[src/rtl/sum_window_acc.sv]
// Windowed accumulator for the adder sum stream: collects WINDOW samples,
// then presents a saturated total, truncating average and saturation flag.
module sum_window_acc #(
    parameter int DATA_W = 8,
    parameter int WINDOW = 4,
    parameter int ACC_W  = 16
) (
    input  logic              clk,
    input  logic              rst_n,
    input  logic              in_valid,
    output logic              in_ready,
    input  logic [DATA_W-1:0] in_data,
    input  logic              flush,
    output logic              out_valid,
    input  logic              out_ready,
    output logic [ACC_W-1:0]  out_sum,
    output logic [DATA_W-1:0] out_avg,
    output logic              out_sat,
    output logic [7:0]        sample_cnt
);

    localparam int SHIFT = $clog2(WINDOW);
    localparam logic [7:0] CNT_LAST = 8'(WINDOW - 1);
    // Largest average representable in DATA_W bits, held at the widened width.
    localparam logic [ACC_W:0] AVG_MAX =
        ({{ACC_W{1'b0}}, 1'b1} << DATA_W) - {{ACC_W{1'b0}}, 1'b1};

    typedef enum logic {
        ST_ACC = 1'b0,
        ST_OUT = 1'b1
    } state_t;

    state_t             state_q, state_d;
    logic [ACC_W-1:0]   acc_q, acc_d;
    logic [7:0]         cnt_q, cnt_d;
    logic               sat_q, sat_d;
    logic               out_valid_q, out_valid_d;
    logic [ACC_W-1:0]   out_sum_q, out_sum_d;
    logic [DATA_W-1:0]  out_avg_q, out_avg_d;
    logic               out_sat_q, out_sat_d;

    logic [ACC_W:0]     sum_full_s;
    logic               ovf_s;
    logic [ACC_W-1:0]   acc_next_s;
    logic [ACC_W:0]     avg_wide_s;
    logic [DATA_W-1:0]  avg_s;
    logic               accept_s;
    logic               last_s;

    // Saturating add of the incoming sample and average of the resulting total.
    always_comb begin
        sum_full_s = {1'b0, acc_q} + {{(ACC_W + 1 - DATA_W){1'b0}}, in_data};
        ovf_s      = sum_full_s[ACC_W];
        if (ovf_s) begin
            acc_next_s = {ACC_W{1'b1}};
        end else begin
            acc_next_s = sum_full_s[ACC_W-1:0];
        end
        avg_wide_s = {1'b0, acc_next_s} >> SHIFT;
        if (avg_wide_s > AVG_MAX) begin
            avg_s = {DATA_W{1'b1}};
        end else begin
            avg_s = avg_wide_s[DATA_W-1:0];
        end
        accept_s = in_valid && (state_q == ST_ACC);
        last_s   = (cnt_q == CNT_LAST);
    end

    // Next-state logic: flush beats a coincident sample; OUT ignores flush.
    always_comb begin
        state_d     = state_q;
        acc_d       = acc_q;
        cnt_d       = cnt_q;
        sat_d       = sat_q;
        out_valid_d = out_valid_q;
        out_sum_d   = out_sum_q;
        out_avg_d   = out_avg_q;
        out_sat_d   = out_sat_q;
        case (state_q)
            ST_ACC: begin
                if (flush) begin
                    acc_d = {ACC_W{1'b0}};
                    cnt_d = 8'd0;
                    sat_d = 1'b0;
                end else if (accept_s && last_s) begin
                    out_sum_d   = acc_next_s;
                    out_avg_d   = avg_s;
                    out_sat_d   = sat_q | ovf_s;
                    out_valid_d = 1'b1;
                    acc_d       = {ACC_W{1'b0}};
                    cnt_d       = 8'd0;
                    sat_d       = 1'b0;
                    state_d     = ST_OUT;
                end else if (accept_s) begin
                    acc_d = acc_next_s;
                    cnt_d = cnt_q + 8'd1;
                    sat_d = sat_q | ovf_s;
                end else begin
                    state_d = ST_ACC;
                end
            end
            ST_OUT: begin
                if (out_ready) begin
                    out_valid_d = 1'b0;
                    state_d     = ST_ACC;
                end else begin
                    out_valid_d = 1'b1;
                end
            end
            default: begin
                state_d     = ST_ACC;
                out_valid_d = 1'b0;
            end
        endcase
    end

    // State and result registers.
    always_ff @(posedge clk or negedge rst_n) begin
        if (!rst_n) begin
            state_q     <= ST_ACC;
            acc_q       <= {ACC_W{1'b0}};
            cnt_q       <= 8'd0;
            sat_q       <= 1'b0;
            out_valid_q <= 1'b0;
            out_sum_q   <= {ACC_W{1'b0}};
            out_avg_q   <= {DATA_W{1'b0}};
            out_sat_q   <= 1'b0;
        end else begin
            state_q     <= state_d;
            acc_q       <= acc_d;
            cnt_q       <= cnt_d;
            sat_q       <= sat_d;
            out_valid_q <= out_valid_d;
            out_sum_q   <= out_sum_d;
            out_avg_q   <= out_avg_d;
            out_sat_q   <= out_sat_d;
        end
    end

    assign in_ready   = (state_q == ST_ACC);
    assign out_valid  = out_valid_q;
    assign out_sum    = out_sum_q;
    assign out_avg    = out_avg_q;
    assign out_sat    = out_sat_q;
    assign sample_cnt = cnt_q;

endmodule
[config.mk]
export PLATFORM = ihp-sg13g2
export DESIGN_NAME = sum_window_acc
export DESIGN_NICKNAME = d
export VERILOG_FILES = /design/src/rtl/sum_window_acc.sv
export SDC_FILE = /design/constraint.sdc
export NUM_CORES = 1
export LEC_CHECK = 0
export BUFFER_PORTS_ARGS = -buffer_cell sg13g2_buf_4
export CAP_MARGIN = 10
export CELL_PAD_IN_SITES_DETAIL_PLACEMENT = 0
export CELL_PAD_IN_SITES_GLOBAL_PLACEMENT = 1
export CORE_ASPECT_RATIO = 0.5
export CORE_UTILIZATION = 40
export DETAILED_ROUTE_END_ITERATION = 8
export GPL_TIMING_DRIVEN = 0
export HOLD_SLACK_MARGIN = 0.08
export PLACE_DENSITY = 0.74
export SYNTH_ARGS = -nofsm -noshare
export SYNTH_HDL_FRONTEND = slang
export SYNTH_SLANG_ARGS = --single-unit
[constraint.sdc]
create_clock -name clk -period 3.7 [get_ports clk]
set_input_delay 0.555 -clock clk [delete_from_list [all_inputs] [get_ports clk]]
set_output_delay 0.555 -clock clk [all_outputs]
set_load 0.02 [all_outputs]
==> results.md, run 1 <==
* Finished Core Util at 51.1%
* Final Wtd Congestion at between 0.4 and 0.5
* Area occupied by multi-input gates at between 0.002 and 0.0025 mm²
* Yosys top cell by area: dfrbpq_1
* Final setup margin at 1.36 ns
* Leakage at ~400 nW
* Clock Pin Slew Worst Setup and Hold Paths at roughly 0.030 ns
* Clock latency on the worst-skew pair at 0.18 ns
* Reg area at 0.00255 mm²
* ANT cells at 0
* Die area at roughly 0.022 mm²
* Drt first pass iters at 4
* Sinks on Clock Net at 52
* Total GRT Usage at 7.10%
* R2R setup slack at 1.55 ns
* Drt via density at 6.33
* Placed inst area at roughly 0.006 mm²
* Synthesis-stage register bit count at 52
* Max-fanout violation count at 0
* Syn nets at around 330
* Number of distinct library cells after synthesis at 29
* Setup CP Type: in -> reg
* Compound-gate portion of the synthesized area at 18.6%
* Hold crit path type: reg -> reg
* WL/cell at 28.2 µm
* Final period util at approximately 63%
* Synthesized-area fraction occupied by xor and xnor cells at 4.84%
* Max incr delay on CP at ~0.36 ns
* Row count at 20
* Final setup vio count at 0
* Setup bufs post-CTS at 0
* Root buf cell: buf_8
* Die width at 195 µm
* Slowest stage cell, crit path: o21ai_1
* Initial antenna violation count at 0
* H-tree levels at 3
* Post-DP HPWL at 8930 µm
* Crit-path cells: buf_4, a21oi_1, a221oi_1, nor4_2, o21ai_1, o21ai_1, a21oi_2, buf_4, buf_1, nor3_1, a21oi_1
* Initial core utilization at 42.3%
* Port bufs at 47
* Ports at 48
* Post-Synthesis Cells at 320
* DRC Markers at 0
* Peak VDD IR at 2.01 mV
* Die Y-Extent at 115 µm
* DRT Wirelength at between 10000 and 15000 µm
* Status: complete, no violations
* Critical Path RT at about 3.8 ns
* Pre-CTS setup slack at 1.20 ns
* Setup TNS at 0 ns
* Overall power at ~1.4 mW
* Grt total ovfl at 0
* Num CTS Buffers at 9
* Fillers at just over 700
* Seq/Total Area, Yosys at 50.0%
* TAP cells at 0
* Max Freq at 0.427 GHz
* Slew margin rel. at 84.6%
* Clk buf depth at 2
* Final nets at 410
* Worst clock skew at about 0.0038 ns
* Pin count of the biggest net entering global routing at 9
* Yosys warning count at 1
* Synth area leaders: dfrbpq_1 50%, o21ai_1 6.9%, a21oi_1 5.0%, nand2_1 4.4%, nor2_1 3.8%
* RSZ-0062 raised after global routing: false
* Post-route ant nets at 0
* Post-synthesis simple-gate area fraction at 20.1%
* Hold-fix buffers at CTS at 0
* Most frequent standard cell in the layout excluding fill and tap cells: dfrbpq_1
* Largest family of logic cells by synthesized area: simple AND/OR/NAND/NOR gates
* Post-CTS resize count at 0
* Synthesized area at 0.00510 mm²
* Minimum clock period at 2.34 ns
* Vias in the first global route at 2659
* Cell class contributing the biggest share of worst-path delay: compound AO/OA/AOI/OAI gates
* Slew @ Worst Pin at a little under 0.4 ns
* Crit path capture type: flop
* Most frequent cells in the layout: 52 x dfrbpq_1, 48 x buf_4, 39 x o21ai_1
* Average size of a mapped cell at 15.9 µm²
* Proportion of layout cells with a drive suffix above 1 at 15.3%
* CP Buf/Inv Count at 3
* CTS tree: done
* Power Density at 233 mW/mm²
* Mux cell area share after synthesis at 2.49%
* Area Overhead vs Synth at 20.7%
* First DRT Iteration DRCs at 113
* First-pass GRT wire length at roughly 18000 µm
* Critical Path Start Type: input port
* Max cap viols at 0
* Worst EP arrival at 2.39 ns
* Core area at between 0.01 and 0.015 mm²
* Fin area at ~0.0062 mm²
* Fin. Hold Viols at 0
* Crit-path max FO at 8
* Share of the synthesized area in the top cell type at 50.0%
* Via count at 2526
* Final Max Tran Viols at 0
[cell usage after synthesis, drive strengths merged]
cell / instances
dfrbpq: 52
o21ai: 39
nand2: 31
a21oi: 30
nor2: 27
inv: 23
a22oi: 15
xnor2: 12
buf: 10
and2: 9
nand3: 9
mux2: 7
nand2b: 7
a221oi: 6
nor2b: 6
a21o: 5
nor4: 5
or2: 5
xor2: 5
nand3b: 4
nor3: 4
and3: 3
or4: 3
nand4: 2
or3: 1
[state kept, by name (all words and copies together), names as in the netlist]
register,cells
out_avg,8
out_sum,16
sat_q,1
acc_q,16
out_sat,1
state_q,1
out_valid,1
sample_cnt,8
[tightest hold or removal path, stage by stage, from the launching register on]
cell      delay (ns)
dfrbpq_1        0.18
nand2_1         0.04
o21ai_1         0.04
[per-stage QoR]
step | hold WS, ns | instances
2_1_floorplan | 0.262 | 320
3_3_place_gp | 0.276 | 367
3_5_place_dp | 0.280 | 386
4_1_cts | 0.289 | 399
5_1_grt | 0.298 | 399
6_report | 0.285 | 399
[power by group]
part	internal (mW)	switching [mW]
registers	0.839	0.0316
logic	0.110	0.126
clock network	0.182	0.144
total	1.13	0.301
[cell type report]
class	instances	area share, %
plain buffers	10	1.30
clock buffers	9	3.45
clock inverters	4	0.354
inverters	23	2.03
multi-input cells	235	38.1
flip-flops and latches	52	41.4
repair buffers	66	13.3
[kinds of logic (layout without fill, tap and decap cells)]
family	after synthesis	count (layout)
AO/OA/AOI/OAI	95	95
XOR/XNOR	17	17
buffers and inverters	33	112
flip-flops	52	52
multiplexers	7	7
AND/OR/NAND/NOR	116	116
[metal layers]
layer / global-route usage (%) / up-vias / wire length [µm]
Metal1: - / 1317 / -
Metal2: 16.3 / 1177 / 5360
Metal3: 12.6 / 32 / 5760
Metal4: 0 / 0 / 118
Metal5: 0 / - / 0
[final timing paths]
path                                            to  cells past startpoint                    start
max                         out_sum[1]$_DFFE_PN0P_                     11               in_data[0]
min                        out_sum[13]$_DFFE_PN0P_                      2  out_sum[13]$_DFFE_PN0P_
max reg2reg                 out_sum[1]$_DFFE_PN0P_                     10     acc_q[0]$_DFFE_PN0P_
min reg2reg                out_sum[13]$_DFFE_PN0P_                      2  out_sum[13]$_DFFE_PN0P_
max in group asynchronous   out_avg[6]$_DFFE_PN0P_                      4                    rst_n
min in group asynchronous     acc_q[8]$_DFFE_PN0P_                      2                    rst_n
(Power assumes the default switching activity.)
==> run 2, diff against run 1 <==
--- a/config.mk
+++ b/config.mk
@@ -14,7 +14,7 @@
 export DETAILED_ROUTE_END_ITERATION = 8
 export GPL_TIMING_DRIVEN = 0
 export HOLD_SLACK_MARGIN = 0.08
-export PLACE_DENSITY = 0.74
+export PLACE_DENSITY = 0.76
 export SYNTH_ARGS = -nofsm -noshare
 export SYNTH_HDL_FRONTEND = slang
 export SYNTH_SLANG_ARGS = --single-unit
==> constraint.sdc (replaced) <==
create_clock -name clk -period 1.98 [get_ports clk]
set_input_delay 0.297 -clock clk [delete_from_list [all_inputs] [get_ports clk]]
set_output_delay 0.297 -clock clk [all_outputs]
set_load 0.02 [all_outputs]
==> run 2 against run 1 <==
Die area unchanged. Wire length hardly changed. Hold slack got worse by 0.013 ns. Sequential share of layout area is 0.45 points lower. Clock-buffer cell count unchanged. Cell count increased by 1.8%. Clock skew hardly changed. Core utilization is 0.56 points higher. First-iteration DRC count increased by 15%. Register-to-register slack got worse by 1.4 ns. Combinational power increased by 89%. Setup slack worse by 1.2 ns.
==> results.md, run 2 (synthesis results as in run 1) <==
* Status: complete, no violations (unchanged)
* Crit-path max FO at 7 (was 8)
* Setup CP Type: reg -> reg (was in -> reg)
* Max Freq at 0.549 GHz
* DRT Wirelength at 11200 µm (about the same)
* Clk buf depth at 2 (unchanged)
* Clock Pin Slew Worst Setup and Hold Paths at 0.03 ns (about the same)
* Sinks on Clock Net at 52 (unchanged)
* Post-DP HPWL at 8710 µm (was 8930 µm)
* Hold crit path type: in -> reg (was reg -> reg)
* Core area at 0.0120 mm² (unchanged)
* ANT cells at 0 (unchanged)
* Drt via density at 6.24 (was 6.33)
* Final Max Tran Viols at 0 (unchanged)
* Placed inst area at 0.00592 mm² (unchanged)
* Fin area at 0.00622 mm² (was 0.00615 mm²)
* Max cap viols at 0 (unchanged)
* WL/cell at 27.7 µm (was 28.2 µm)
* Setup TNS at 0 ns (unchanged)
* Final setup vio count at 0 (unchanged)
* Critical Path RT at 2.01 ns (was 3.75 ns)
* Wire length on Metal3 at 5520 µm (was 5760 µm)
* Die area at 0.0224 mm² (unchanged)
* Final setup margin at 0.160 ns (was 1.36 ns)
* H-tree levels at 3 (unchanged)
* First DRT Iteration DRCs at 130 (was 113)
* Ports at 48 (unchanged)
* Final Wtd Congestion at 0.475 (was 0.483)
* Final nets at 417 (was 410)
* Layout Cells excl Fill at 406 (was 399)
* Row count at 20 (unchanged)
* Total GRT Usage at 7.06% (was 7.10%)
* Max-fanout violation count at 0 (unchanged)
* Post-route ant nets at 0 (unchanged)
* WL Metal2 at 5420 µm (was 5360 µm)
* Power Density at 430 mW/mm² (was 233 mW/mm²)
* Most frequent cells in the layout: 52 x dfrbpq_1, 48 x buf_4, 39 x o21ai_1 (unchanged)
* First-pass GRT wire length at 18000 µm (was 17700 µm)
* Drt first pass iters at 4 (unchanged)
* Pin count of the biggest net entering global routing at 9 (unchanged)
* Slew margin rel. at 87.3% (was 84.6%)
* Die Y-Extent at 115 µm (unchanged)
* Final period util at 91.9%
* Minimum clock period at 1.82 ns
* CTS tree: done (unchanged)
* Area Overhead vs Synth at 22.0% (was 20.7%)
* Initial antenna violation count at 0 (unchanged)
* Slew @ Worst Pin at 0.319 ns (was 0.386 ns)
* Die width at 195 µm (unchanged)
* Grt total ovfl at 0 (unchanged)
* Leakage at 400 nW (was 399 nW)
* Initial core utilization at 42.3% (unchanged)
* DRC Markers at 0 (unchanged)
* Worst clock skew at 0.00386 ns (was 0.00383 ns)
* Placed Cells incl. Taps at 386 (unchanged)
* Worst EP arrival at 1.85 ns (was 2.39 ns)
* Vias in the first global route at 2733 (was 2659)
* Root buf cell: buf_8 (unchanged)
* Fillers at 694 (was 704)
* Pre-CTS setup slack at -0.217 ns (was 1.20 ns)
* WL Metal4 at 298 µm (was 118 µm)
* Num CTS Buffers at 9 (unchanged)
* TAP cells at 0 (unchanged)
* Clock latency on the worst-skew pair at 0.17 ns (was 0.18 ns)
* Peak VDD IR at 14.1 mV (was 2.01 mV)
* Most frequent standard cell in the layout excluding fill and tap cells: dfrbpq_1 (unchanged)
* Proportion of layout cells with a drive suffix above 1 at 15.8% (was 15.3%)
* Finished Core Util at 51.6% (was 51.1%)
* Fin. Hold Viols at 0 (unchanged)
* Critical Path Start Type: flop (was input port)
* Crit path capture type: flop (unchanged)
* Port bufs at 47 (unchanged)
* Hold-fix buffers at CTS at 0 (unchanged)
* Via count at 2535 (was 2526)
[run 2: cell types whose count changed in the layout (fill, tap and decap cells not counted), sizes merged]
cell	delta
buf	+7
[run 2: worst paths after layout]
path / start / endpoint / slack [ns] / cells after the start
max in group asynchronous: rst_n / out_avg[6]$_DFFE_PN0P_ / 0.94 / 4
min in group asynchronous: rst_n / acc_q[8]$_DFFE_PN0P_ / 0.63 / 3
worst max-delay path: acc_q[1]$_DFFE_PN0P_ / out_avg[6]$_DFFE_PN0P_ / 0.16 / 10
worst min register to register: out_sum[13]$_DFFE_PN0P_ / out_sum[13]$_DFFE_PN0P_ / 0.29 / 2
worst min-delay path: out_ready / state_q$_DFF_PN0_ / 0.27 / 2
worst max register to register: acc_q[1]$_DFFE_PN0P_ / out_avg[6]$_DFFE_PN0P_ / 0.16 / 10
[run 2: area by class of cell]
cell class / instances / area [µm²] / share of cell area, %
clock inverters: 4 / 21.8 / 0.350
multi-input cells: 235 / 2360 / 38.0
repair buffers: 73 / 873 / 14.0
flip-flops and latches: 52 / 2550 / 40.9
inverters: 23 / 125 / 2.01
clock buffers: 9 / 212 / 3.41
plain buffers: 10 / 79.8 / 1.28
[run 2: timing repair]
item                       CTS  global route
pin swaps                    1             5
gates resized for setup      1             1
setup buffers                2             5
setup endpoints to repair    8            21
[run 2: through the flow]
stage	power, mW	hold WS [ns]
after global placement	2.06	0.276
after global routing	2.79	0.253
after CTS	2.69	0.261
after floorplan	1.86	0.262
final	2.68	0.272
after detailed placement	2.08	0.280
[run 2: routing by layer]
metal   track usage [%]  part of all wire (%)
Metal4                0                   2.7
Metal5                0                     0
Metal3             12.0                    49
Metal2             16.9                    48
[run 2: where the power goes]
| part | switching [mW] | internal, mW |
|---|---|---|
| Clock | 0.263 | 0.341 |
| Combinational | 0.235 | 0.212 |
| Sequential | 0.0588 | 1.57 |
| Total | 0.557 | 2.12 |
[run 2: worst max-delay path: stages, from the launching register on]
cell      delay (ns)
dfrbpq_1        0.23
a22oi_1         0.16
nor4_2          0.09
nor4_2          0.22
o21ai_1         0.17
o21ai_1         0.18
buf_1           0.13
buf_1           0.13
nand2_1         0.10
o21ai_1         0.18
a22oi_1         0.09
==> run 3, diff against run 2 <==
--- a/config.mk
+++ b/config.mk
@@ -14,7 +14,8 @@
 export DETAILED_ROUTE_END_ITERATION = 8
 export GPL_TIMING_DRIVEN = 0
 export HOLD_SLACK_MARGIN = 0.08
-export PLACE_DENSITY = 0.76
+export PLACE_DENSITY = 0.74
+export RECOVER_POWER = 50
 export SYNTH_ARGS = -nofsm -noshare
 export SYNTH_HDL_FRONTEND = slang
 export SYNTH_SLANG_ARGS = --single-unit
==> constraint.sdc (replaced) <==
create_clock -name clk -period 1.9 [get_ports clk]
set_input_delay 0.285 -clock clk [delete_from_list [all_inputs] [get_ports clk]]
set_output_delay 0.285 -clock clk [all_outputs]
set_load 0.02 [all_outputs]
==> run 3 against run 2 <==
Critical path depth is the same. Wire length grew 0.92%. Sequential share of layout area grew 1.0 points. Critical endpoint is now acc_q[6]$_DFFE_PN0P_.
==> results.md, run 3 (synthesis results as in run 1) <==
* Pin count of the biggest net entering global routing at 9 (unchanged)
* Critical Path Start Type: flop (unchanged)
* Critical Path RT at 1.96 ns (was 2.01 ns)
* Num CTS Buffers at 9 (unchanged)
* Hold-fix buffers at CTS at 0 (unchanged)
* Crit-path max FO at 7 (unchanged)
* Ports at 48 (unchanged)
* Initial core utilization at 42.3% (unchanged)
* Root buf cell: buf_8 (unchanged)
* Initial antenna violation count at 0 (unchanged)
* Reg area at 0.00255 mm² (unchanged)
* Die Y-Extent at 115 µm (unchanged)
* DRT Wirelength at 11300 µm (was 11200 µm)
* Hold path cells at 2 (unchanged)
* Register share of total power at 61.9% (was 60.8%)
* Slew @ Worst Pin at 0.329 ns (was 0.319 ns)
* Setup TNS at 0 ns (unchanged)
* DRC Markers at 0 (unchanged)
* Max cap viols at 0 (unchanged)
* Post-DP HPWL at 8930 µm (was 8710 µm)
* Slew margin rel. at 86.9% (was 87.3%)
* Power Density at 450 mW/mm² (was 430 mW/mm²)
* Crit-path cells: nand3_1, a221oi_1, nor4_2, buf_2, o21ai_1, o21ai_1, a21oi_2, buf_1, nand2b_1, a21o_1 (was a22oi_1, nor4_2, nor4_2, o21ai_1, o21ai_1, buf_1, buf_1, nand2_1, o21ai_1, a22oi_1)
* Row count at 20 (unchanged)
* Grt total ovfl at 0 (unchanged)
* WL/cell at 27.7 µm (about the same)
* Max-fanout violation count at 0 (unchanged)
* R2r endpoint: acc_q[6]$_DFFE_PN0P_ (was out_avg[6]$_DFFE_PN0P_)
* Clock Power Share at 23.3% (was 22.6%)
* Minimum clock period at 1.74 ns (was 1.82 ns)
* Top cell by count, worst path: o21ai_1 (unchanged)
* Via count at 2551 (was 2535)
* Area occupied by multi-input gates at 0.00238 mm² (was 0.00236 mm²)
* Core area at 0.0120 mm² (unchanged)
* Internal at 2.14 mW (was 2.12 mW)
* HP Start: out_ready (unchanged)
* Switching portion of total power at 21.5% (was 20.8%)
* Clk buf depth at 2 (unchanged)
* Hold slack at 0.256 ns (was 0.272 ns)
* Slowest stage cell, crit path: dfrbpq_1 (unchanged)
* Reg2reg start: acc_q[0]$_DFFE_PN0P_ (was acc_q[1]$_DFFE_PN0P_)
* Vias in the first global route at 2672 (was 2733)
* Hold crit path type: in -> reg (unchanged)
* Drt via density at 6.24 (about the same)
* Proportion of layout cells with a drive suffix above 1 at 9.78% (was 15.8%)
* CTS tree: done (unchanged)
* Final period util at 91.8% (was 91.9%)
* Crit path capture type: flop (unchanged)
* Post-route ant nets at 0 (unchanged)
* Finished Core Util at 50.4% (was 51.6%)
* ANT cells at 0 (unchanged)
* Worst EP arrival at 1.81 ns (was 1.85 ns)
* RSZ-0062 raised after global routing: false
* Total GRT Usage at 7.14% (was 7.06%)
* Hold endpoint: state_q$_DFF_PN0_ (unchanged)
* Leakage at 401 nW (was 400 nW)
* Reported net switching power at 0.587 mW (was 0.557 mW)
* Final setup vio count at 0 (unchanged)
* Status: complete, no violations (unchanged)
* H-tree levels at 3 (unchanged)
* Fin. Hold Viols at 0 (unchanged)
* Area Overhead vs Synth at 19.1% (was 22.0%)
* Max incr delay on CP at 0.26 ns (was 0.23 ns)
* Max Freq at 0.573 GHz (was 0.549 GHz)
* Sinks on Clock Net at 52 (unchanged)
* Fillers at 712 (was 694)
* Worst clock skew at 0.00334 ns (was 0.00386 ns)
* Final nets at 420 (was 417)
* Final Wtd Congestion at 0.483 (was 0.475)
* Peak VDD IR at 3.96 mV (was 14.1 mV)
* First DRT Iteration DRCs at 127 (was 130)
* Clock Pin Slew Worst Setup and Hold Paths at 0.03 ns (about the same)
* Die width at 195 µm (unchanged)
* Fin area at 0.00607 mm² (was 0.00622 mm²)
* Most frequent standard cell in the layout excluding fill and tap cells: buf_1 (was dfrbpq_1)
* Reg2reg path depth at 10 (unchanged)
* R2R setup slack at 0.16 ns (about the same)
* Setup CP Type: reg -> reg (unchanged)
* Drt first pass iters at 4 (unchanged)
* First-pass GRT wire length at 17800 µm (was 18000 µm)
* Clock latency on the worst-skew pair at 0.18 ns (was 0.17 ns)
* TAP cells at 0 (unchanged)
* Port bufs at 47 (unchanged)
* Die area at 0.0224 mm² (unchanged)
* Final Max Tran Viols at 0 (unchanged)
* Placed inst area at 0.00592 mm² (unchanged)
* Combinational share of power at 14.8% (was 16.7%)
* Most frequent cells in the layout: 63 x buf_1, 52 x dfrbpq_1, 39 x o21ai_1 (was 52 x dfrbpq_1, 48 x buf_4, 39 x o21ai_1)
run 3: final cells by class:
cell class              count  share of cell area, %
flip-flops and latches     52                   41.9
multi-input cells         235                   39.1
repair buffers             76                   11.7
clock buffers               9                   3.50
inverters                  23                   2.06
plain buffers              10                   1.31
clock inverters             4                  0.359
run 3: power by group through the flow:
stage	clock, mW	sequential (mW)	combinational [mW]
after floorplan	0	1.76	0.175
after CTS	0.644	1.70	0.469
after global routing	0.688	1.70	0.448
after detailed placement	0	1.71	0.465
final	0.637	1.69	0.404
after global placement	0	1.71	0.447
run 3: critical path: cells and delay by family, from the launching register on:
kind            cells  cell delay [ns]
buf+inv             2             0.26
flops               1             0.26
compound gates      5             0.79
simple gates        3             0.33
run 3: through the flow:
step	power (mW)	instances	worst slack [ns]
detailed placement	2.18	386	-0.328
floorplan	1.93	320	0.305
CTS	2.81	403	0.0230
finish	2.73	409	0.155
global route	2.84	409	0.00416
global placement	2.15	367	-0.161
run 3: how the worst max path moves through the flow:
stage	to	slack, ns	start
floorplan	out_avg[0]$_DFFE_PN0P_	0.30	in_data[0]
global placement	out_sum[0]$_DFFE_PN0P_	-0.16	in_data[0]
detailed placement	out_sum[1]$_DFFE_PN0P_	-0.33	in_data[0]
CTS	sat_q$_DFFE_PN0P_	0.02	acc_q[1]$_DFFE_PN0P_
global route	acc_q[6]$_DFFE_PN0P_	0.004	acc_q[0]$_DFFE_PN0P_
finish	acc_q[6]$_DFFE_PN0P_	0.16	acc_q[0]$_DFFE_PN0P_
run 3: repair_timing:
item                                    4_1_cts  5_1_grt
endpoints found under the hold margin         0        0
endpoints found under the setup margin       21       30
setup buffers                                 4        6
resized for setup                             1        4
pin swaps                                     3        4
run 3: routing by layer:
layer	part of all wire (%)	wire, µm	GRT usage [%]	up-vias
Metal5	0	0	0	-
Metal4	0.78	88	0	0
Metal3	50	5730	12.6	30
Metal2	49	5530	16.5	1181
Metal1	-	-	-	1340
